`src/rtl/loop_ctl_if.sv`:
```
// loop_ctl_if: bundles the loop request, the counter control lines and the
// status outputs of loop_ctl into one interface.
// Optional feature macro: LOOP_LAST_EN (adds the 'last' signal).
//
// Handshake: 'start' is a request that is sampled only while the sequencer is
// idle (busy = 0, done = 0); 'count' must be valid in the same cycle. There is
// no ready signal. A request outside idle is dropped. Completion is signalled
// by a single-cycle 'done'. An aborted loop ends without 'done'.
interface loop_ctl_if #(
    parameter int WIDTH = 8
);
    logic             start;
    logic [WIDTH-1:0] count;
    logic             abort;
    logic             cout;
    logic             clout;
    logic [1:0]       mode;
    logic [WIDTH-1:0] preset;
    logic             busy;
    logic             step;
    logic             done;
`ifdef LOOP_LAST_EN
    logic             last;

    // Upstream side: microsequencer plus the attached counter's flags.
    modport master (
        output start, count, abort, cout, clout,
        input  mode, preset, busy, step, done, last
    );

    // Sequencer side.
    modport slave (
        input  start, count, abort, cout, clout,
        output mode, preset, busy, step, done, last
    );
`else
    // Upstream side: microsequencer plus the attached counter's flags.
    modport master (
        output start, count, abort, cout, clout,
        input  mode, preset, busy, step, done
    );

    // Sequencer side.
    modport slave (
        input  start, count, abort, cout, clout,
        output mode, preset, busy, step, done
    );
`endif
endinterface

```
`src/rtl/loop_ctl.sv`:
```
// loop_ctl: loop sequencer in front of a sync-load up/down counter.
// It loads the counter with the iteration count and commands one decrement
// per clock until the counter reports terminal count, then pulses 'done'.
// Optional feature macro: LOOP_LAST_EN (drives 'last' from the counter's
// one-before-terminal flag 'clout'; without it, 'clout' is ignored).
module loop_ctl #(
    parameter int WIDTH = 8
) (
    input  logic       clk,
    input  logic       reset,
    loop_ctl_if.slave  bus,
    output logic [1:0] o_dbg_state,
    output logic       o_dbg_fresh
);

    typedef enum logic [1:0] {
        S_IDLE = 2'd0,
        S_LOAD = 2'd1,
        S_RUN  = 2'd2,
        S_DONE = 2'd3
    } state_t;

    localparam logic [1:0] MODE_LOAD = 2'b00;
    localparam logic [1:0] MODE_DEC  = 2'b01;
    localparam logic [1:0] MODE_HOLD = 2'b11;

    state_t           r_state;
    state_t           w_next;
    logic [WIDTH-1:0] r_preset;
    logic             r_fresh;
    logic             w_qcout;
    logic             w_step;
    logic [1:0]       w_mode;

    // The counter's cout is left over from the previous loop until the first
    // decrement of this loop has happened, so it is ignored in the first RUN
    // cycle.
    assign w_qcout = bus.cout & ~r_fresh;

    // State register.
    always_ff @(posedge clk or posedge reset) begin
        if (reset) begin
            r_state <= S_IDLE;
        end else begin
            r_state <= w_next;
        end
    end

    // Next-state and counter-mode decode; abort takes priority over terminal
    // count so an aborted loop never produces 'done'.
    always_comb begin
        w_next = r_state;
        w_mode = MODE_HOLD;
        w_step = 1'b0;
        case (r_state)
            S_IDLE: begin
                if (bus.start) begin
                    w_next = (bus.count == '0) ? S_DONE : S_LOAD;
                end
            end
            S_LOAD: begin
                if (bus.abort) begin
                    w_next = S_IDLE;
                end else begin
                    w_mode = MODE_LOAD;
                    w_next = S_RUN;
                end
            end
            S_RUN: begin
                if (bus.abort) begin
                    w_next = S_IDLE;
                end else if (w_qcout) begin
                    w_next = S_DONE;
                end else begin
                    w_mode = MODE_DEC;
                    w_step = 1'b1;
                end
            end
            S_DONE: begin
                w_next = S_IDLE;
            end
            default: begin
                w_next = S_IDLE;
            end
        endcase
    end

    // Capture the iteration count with an accepted request; holds otherwise.
    always_ff @(posedge clk or posedge reset) begin
        if (reset) begin
            r_preset <= '0;
        end else if (r_state == S_IDLE && bus.start) begin
            r_preset <= bus.count;
        end
    end

    // First-RUN-cycle flag: set on the LOAD -> RUN transition, clear otherwise.
    always_ff @(posedge clk or posedge reset) begin
        if (reset) begin
            r_fresh <= 1'b0;
        end else begin
            r_fresh <= (r_state == S_LOAD) & ~bus.abort;
        end
    end

    assign bus.mode   = w_mode;
    assign bus.step   = w_step;
    assign bus.preset = r_preset;
    assign bus.busy   = (r_state == S_LOAD) || (r_state == S_RUN);
    assign bus.done   = (r_state == S_DONE);

`ifdef LOOP_LAST_EN
    // clout is not meaningful before the first decrement, so in the first
    // step cycle 'last' is true only for a single-iteration loop.
    assign bus.last = w_step & (r_fresh ? (r_preset == WIDTH'(1)) : bus.clout);
`else
    logic w_unused_clout;
    assign w_unused_clout = bus.clout;
`endif

    assign o_dbg_state = r_state;
    assign o_dbg_fresh = r_fresh;

endmodule
```
`src/flat_wrapper.sv`:
```
// flat-port wrapper written by rule: the top's interface ports become plain ports
module loop_ctl_flat 
#(
    parameter int WIDTH = 8
)
  (clk, reset, o_dbg_state, o_dbg_fresh, bus_start, bus_count, bus_abort, bus_cout, bus_clout, bus_mode, bus_preset, bus_busy, bus_step, bus_done);
  loop_ctl_if #(.WIDTH(WIDTH)) bus_i ();
  input  logic clk;
  input  logic reset;
  output logic [1:0] o_dbg_state;
  output logic o_dbg_fresh;
  input wire logic [$bits(bus_i.start)-1:0] bus_start;
  input wire logic [$bits(bus_i.count)-1:0] bus_count;
  input wire logic [$bits(bus_i.abort)-1:0] bus_abort;
  input wire logic [$bits(bus_i.cout)-1:0] bus_cout;
  input wire logic [$bits(bus_i.clout)-1:0] bus_clout;
  output wire logic [$bits(bus_i.mode)-1:0] bus_mode;
  output wire logic [$bits(bus_i.preset)-1:0] bus_preset;
  output wire logic [$bits(bus_i.busy)-1:0] bus_busy;
  output wire logic [$bits(bus_i.step)-1:0] bus_step;
  output wire logic [$bits(bus_i.done)-1:0] bus_done;
  assign bus_i.start = bus_start;
  assign bus_i.count = bus_count;
  assign bus_i.abort = bus_abort;
  assign bus_i.cout = bus_cout;
  assign bus_i.clout = bus_clout;
  assign bus_mode = bus_i.mode;
  assign bus_preset = bus_i.preset;
  assign bus_busy = bus_i.busy;
  assign bus_step = bus_i.step;
  assign bus_done = bus_i.done;
  loop_ctl #(.WIDTH(WIDTH)) u_core (.clk(clk), .reset(reset), .bus(bus_i), .o_dbg_state(o_dbg_state), .o_dbg_fresh(o_dbg_fresh));
endmodule
```
`config.mk`:
```
export PLATFORM = ihp-sg13g2
export DESIGN_NAME = loop_ctl_flat
export DESIGN_NICKNAME = d
export VERILOG_FILES = /design/src/rtl/loop_ctl_if.sv /design/src/rtl/loop_ctl.sv /design/src/flat_wrapper.sv
export SDC_FILE = /design/constraint.sdc
export NUM_CORES = 1
export LEC_CHECK = 0
export BUFFER_PORTS_ARGS = -buffer_cell sg13g2_buf_2
export CAP_MARGIN = 20
export CORE_AREA = 35 35 98 101
export CTS_CLUSTER_SIZE = 8
export DETAILED_ROUTE_END_ITERATION = 7
export DIE_AREA = 0 0 133 136
export GPL_TIMING_DRIVEN = 1
export PLACE_DENSITY = 0.5
export SYNTH_ARGS = -nofsm -noshare
export SYNTH_HDL_FRONTEND = slang
export SYNTH_SLANG_ARGS = --single-unit
```
`constraint.sdc`:
```
create_clock -name clk -period 0.8 [get_ports clk]
set_input_delay 0.16 -clock clk [delete_from_list [all_inputs] [get_ports clk]]
set_output_delay 0.16 -clock clk [all_outputs]
set_load 0.05 [all_outputs]
```
==> results.cfg, run 1 <==
[run]
max-cap-violations = 0

[detailed_routing]
vias = 404
ant_nets = 0
drt-metal2-wl_um = 1410
viasPerCell = 4.59
wl_um = 2610
highest_layer = Metal3
metal3WireLength_um = 1200
wl_metal4_um = 0
drt_first_pass_iters = 2
drc = 0
drt_iter0_drc = 24
wl_per_cell_um = 29.7

[clock_tree]
htree_levels = 1
clk_latency_ns = 0.16
clkTransAtPathRegs_ns = 0.07
cts_tree = built
cts_max_path_buffers = 2
ctsRootBufferMaster = buf_2
clock-sinks = 11
cts_buffers = 3

[power_and_ir_drop]
power.density_nw_per_um2 = 1450
p_leak_nw = 155
irDropWorstVdd_mv = 7.57

[sta]
setup_viol = 16
rsz0062_at_grt = true
fin_skew_ns = 0.00279
slew_violations = 0
slew_headroom = 0.927
fin_tns_setup_ns = -1.22
hold_viol = 0
worst_pin_slew_ns = 0.183
finalCriticalPeriod_ns = 0.946
clock.fmax_mhz = 1060
min_period_over_period = 1.18
setup_slack_ns = -0.146
drv_fanout = 0

[global_route]
antenna_found_initial = 0
grtUsageTotal = 0.0200
grt_max_degree = 8
grt_overflow = 0
grt_pass1_vias = 491
grt_pass1_wl_um = 3560

[setup_path]
crit_path_start = u_core.o_dbg_state[0]
cp_max_fo = 3
cp_cell_sequence = buf_1 > buf_8 > buf_8 > and2_1 > buf_8
cp-end-kind = primary output
slowest_delay_ns = 0.21
crit_arrival_ns = 0.79
slowest_stage = dfrbpq_2
worstPathRequired_ns = 0.64
reg2reg_from = u_core.o_dbg_state[1]
cp_common_cell = buf_8
worst-path-buf-inv = 4
critPathLaunchType = flop
crit_family = buffers and inverters
path_class = reg2out

[finish]
finalNetCount = 103
diodes = 0
nFillCells = 247
layout.cells.non_filler = 88
mostFrequentLayoutCell = buf_2
final_cell_mix = 26 x buf_2, 11 x buf_8, 9 x buf_1
drive_above_1_share = 0.602
area_growth_pct = 66.3

[outcome]
violations = setup timing
outcome = complete, but fails checks

[placed_design]
port_buffers = 28
place_inst = 73
dp_hpwl_um = 2180
gp_congestion = 0.482

[floorplanning]
start_util = 0.239
placeableCoreArea_sq_um = 3800
tapCellCount = 0
fp.dieH_um = 136
ioPinCount = 30
die_x_um = 133
die-area_sq_um = 18100
rows = 16

[synthesis]
synth_seq_cells = 11
synth.cell_area_sq_um = 909
avgSynthCellArea_sq_um = 22.7
ys_warn_count = 1
post_synth_inst_count = 40
syn-num-nets = 54
synth.distinct_cells = 19
ys_seq_area_frac = 0.593

[worst_hold_path]
holdCritStartpoint = bus_count[7]
hp-class = in2reg
==> worst reg2reg max path, stage by stage (launching register included) <==
cell and delay (ns):
dfrbpq_2 0.20, buf_1 0.08, buf_8 0.08, nor3_2 0.13, buf_2 0.13, mux2_1 0.15
==> state kept, by name (all words and copies together), names as in the netlist <==
| name | flops |
|---|---|
| u_core.bus.preset | 8 |
| u_core.o_dbg_state | 2 |
| u_core.o_dbg_fresh | 1 |
==> repair_timing <==
item / 4_1_cts / 5_1_grt
pin swaps: 3 / 2
gates cloned: 0 / 0
gates resized for setup: 16 / 12
hold buffers: 0 / 0
endpoints found under the setup margin: 5 / 16
setup buffers: 5 / 6
==> synth_stat cells, drive strengths merged <==
cell,number,area share
dfrbpq,11,0.59
and2,2,0.020
nor3,2,0.028
a21oi,1,0.010
o21ai,1,0.010
nor2b,1,0.010
nor2,2,0.020
nand2,1,0.0080
buf,1,0.026
inv,3,0.020
a21o,1,0.014
mux2,9,0.18
nand2b,3,0.036
nor4,2,0.024
==> layout make-up <==
| cell class | count | area [sq um] | area share |
|---|---|---|---|
| repair buffers | 45 | 562 | 0.372 |
| inverters | 3 | 20.0 | 0.0132 |
| clock buffers | 3 | 27.2 | 0.0180 |
| flip-flops and latches | 11 | 544 | 0.360 |
| clock inverters | 1 | 5.44 | 0.00360 |
| multi-input cells | 25 | 352 | 0.233 |
==> logic make-up after synthesis <==
group	count (synthesis)	synth area share
simple gates	13	0.146
flops	11	0.593
mux	9	0.182
buf+inv	4	0.0459
compound gates	3	0.0339
==> path summary, 6_finish.rpt <==
path                       depth (start not counted)              endpoint  slack, ns
setup / recovery                                   5              bus_done      -0.15
hold / removal                                     2  u_core.bus.preset[7]       0.19
setup reg to reg                                   5  u_core.bus.preset[0]      -0.07
hold reg to reg                                    1  u_core.bus.preset[4]       0.32
max in group asynchronous                          3  u_core.bus.preset[6]       0.32
min in group asynchronous                          2    u_core.o_dbg_fresh       0.31
==> power by group <==
group	internal [mW]	switching, mW	total, mW
registers	0.963	0.0535	1.02
clock network	0.0787	0.113	0.191
logic	0.448	0.543	0.991
total	1.49	0.709	2.20
==> through the flow <==
stage	cell area, sq um	hold WS (ns)	total power [mW]	util	setup slack, ns
floorplan	922	0.224	1.57	-	-0.139
global placement	1220	0.309	1.83	0.321	0.0201
detailed placement	1220	0.310	1.83	0.321	0.00438
CTS	1380	0.152	2.11	0.363	-0.140
global route	1510	0.178	2.30	0.397	-0.202
finish	1510	0.191	2.20	0.397	-0.146
==> metal layers <==
layer	vias to the layer above	GRT usage
Metal5	-	0
Metal1	241	-
Metal2	163	0.0459
Metal4	0	0
Metal3	0	0.0352
No activity file was read; power rests on OpenSTA's default activity.
==> inputs of run 2 (changes only) <==
Settings changed: ABC_AREA set to 1, CTS_CLUSTER_SIZE 8 to 7, PLACE_DENSITY 0.5 to 0.49.
Clock period 0.8 ns to 1 ns, I/O delays scaled along.
==> results.cfg, run 2 <==
[clock_tree]
clock-sinks = 11
ctsRootBufferMaster = buf_2
htree_levels = 1
cts_tree = built
clk_latency_ns = 0.16
cts_max_path_buffers = 2
cts_buffers = 3
clkTransAtPathRegs_ns = 0.06
hold_buffers = 0

[finish]
mostFrequentLayoutCell = buf_2
final_util = 0.349
multi_input_area_sq_um = 337
largest_reg_flops = 8
nFillCells = 269
drive_above_1_share = 0.442
diodes = 0
finalNetCount = 110
final_area_sq_um = 1330
ff_latch_area_sq_um = 543
area_growth_pct = 39.2
layout.cells.non_filler = 95
final_cell_mix = 28 x buf_2, 11 x inv_1, 10 x nand2_1

[setup_path]
rr_worst_depth = 5
path_class = reg2out
worstPathRequired_ns = 0.80
slowest_delay_ns = 0.22
r2r_end = u_core.bus.preset[0]
reg2reg_from = u_core.o_dbg_state[0]
cp-end-kind = primary output
slowest_stage = dfrbpq_2
reg2reg_slack_ns = 0.10
crit_arrival_ns = 0.75
cp_cell_sequence = xor2_1 > nand3_1 > buf_4
crit_end = bus_mode[1]
cp_max_fo = 5
critPathLaunchType = flop
crit_path_start = u_core.o_dbg_state[1]

[detailed_routing]
wl_per_cell_um = 27.4
ant_nets = 0
drt_iter0_drc = 22
vias = 464
drt_first_pass_iters = 4
wl_um = 2600
drc = 0
viasPerCell = 4.88

[global_route]
antenna_found_initial = 0
grt_pass1_vias = 520
grt_overflow = 0
grt_max_degree = 9
grtUsageTotal = 0.0199
grt_pass1_wl_um = 3670

[floorplanning]
fp.dieH_um = 136
tapCellCount = 0
start_util = 0.251
rows = 16
ioPinCount = 30
placeableCoreArea_sq_um = 3800
die-area_sq_um = 18100
die_x_um = 133

[placed_design]
port_buffers = 28
gp_congestion = 0.502
place_area_sq_um = 1210
place_inst = 86
dp_hpwl_um = 2240

[sta]
slew_headroom = 0.925
finalCriticalPeriod_ns = 0.952
drv_fanout = 0
fin_skew_ns = 0.00113
setup_viol = 0
hold_viol = 0
worst_pin_slew_ns = 0.189
fin_hold_ws_ns = 0.161
clock.fmax_mhz = 1050
min_period_over_period = 0.952
slew_violations = 0
rsz0062_at_grt = true

[synthesis]
syn-num-nets = 71
yosys.area_share.simple = 0.184
synth_seq_cells = 11
synth_commonest_cells = 11 x dfrbpq_1, 11 x inv_1, 10 x nand2_1
synth_compound_area_frac = 0.0665
synth_comb_area_leader = simple AND/OR/NAND/NOR gates
yosysTopAreaCell = dfrbpq_1
synth.distinct_cells = 15
synthMuxAreaShare = 0.0817
synth.cell_area_sq_um = 954
avgSynthCellArea_sq_um = 16.7
post_synth_inst_count = 57
ys_warn_count = 1
synthXorXnorAreaFrac = 0.0152
ys_seq_area_frac = 0.565
synth_area_leaders = dfrbpq_1 56%, nand2_1 7.6%, mux2_2 6.3%
synth_top_area_frac = 0.565
synthFlopType = dfrbpq_1

[worst_hold_path]
hp-class = in2reg
holdCritStartpoint = bus_abort

[outcome]
outcome = finished, final reports clean

[power_and_ir_drop]
irDropWorstVdd_mv = 5.89
power.density_nw_per_um2 = 1710
p_leak_nw = 158
total_power_mw = 2.27

[run]
max-cap-violations = 0
==> run 2: changes by cell type after synthesis, sizes merged, moves of 2 or more <==
| cell | change |
|---|---|
| nand2b | -3 |
| nor4 | -2 |
| o21ai | +3 |
| nand3 | +3 |
| nor2 | +4 |
| nand2 | +10 |
| inv | +8 |
| mux2 | -5 |
| and2 | -2 |
| a21oi | +2 |
==> run 2: area by class of cell <==
cell class	count	area share
clock buffer	3	0.0205
inverter	11	0.0464
timing repair buffer	35	0.266
multi-input combinational	34	0.254
sequential	11	0.408
clock inverter	1	0.00410
==> run 2: power by group <==
group          internal, mW  switching, mW  total (mW)
registers             0.878         0.0755       0.954
logic                 0.423          0.738        1.16
clock network        0.0629         0.0904       0.154
==> run 2: metrics by stage <==
step / setup TNS, ns / worst slack [ns]
after CTS: 0 / 0.0109
after global routing: -0.0439 / -0.0400
final: 0 / 0.0483
after detailed placement: 0 / 0.104
after global placement: 0 / 0.114
after floorplan: -0.493 / -0.452
==> run 2: timing repair <==
action / CTS / global route
resized for setup: 4 / 5
pin swaps: 1 / 2
gates cloned: 0 / 0
setup buffers: 5 / 0
endpoints found under the setup margin: 4 / 8
==> run 2: metal layers <==
layer	up-vias	wire [um]	GRT usage
Metal2	200	1220	0.0428
Metal5	-	0	0
Metal3	4	1360	0.0373
Metal4	0	16	0
Metal1	260	-	-
==> run 2: kinds of logic after synthesis <==
| logic type | Yosys count |
|---|---|
| mux | 4 |
| xor+xnor | 1 |
| simple gates | 22 |
| compound gates | 7 |
| buf+inv | 12 |
| flops | 11 |
==> run 2: worst min-delay path by stage <==
stage                      endpoint  slack [ns]  depth (start not counted)
3_3_place_gp   u_core.bus.preset[0]        0.28                          2
5_1_grt          u_core.o_dbg_fresh        0.15                          2
2_1_floorplan    u_core.o_dbg_fresh        0.26                          1
3_5_place_dp   u_core.bus.preset[1]        0.28                          2
4_1_cts          u_core.o_dbg_fresh        0.16                          2
6_report         u_core.o_dbg_fresh        0.16                          2
==> run 2: critical path: cells and delay by family, from the launching register on <==
kind                   cells  cell delay (ns)
XOR/XNOR                   1             0.14
buffers and inverters      1             0.13
flip-flops                 1             0.22
AND/OR/NAND/NOR            1             0.09
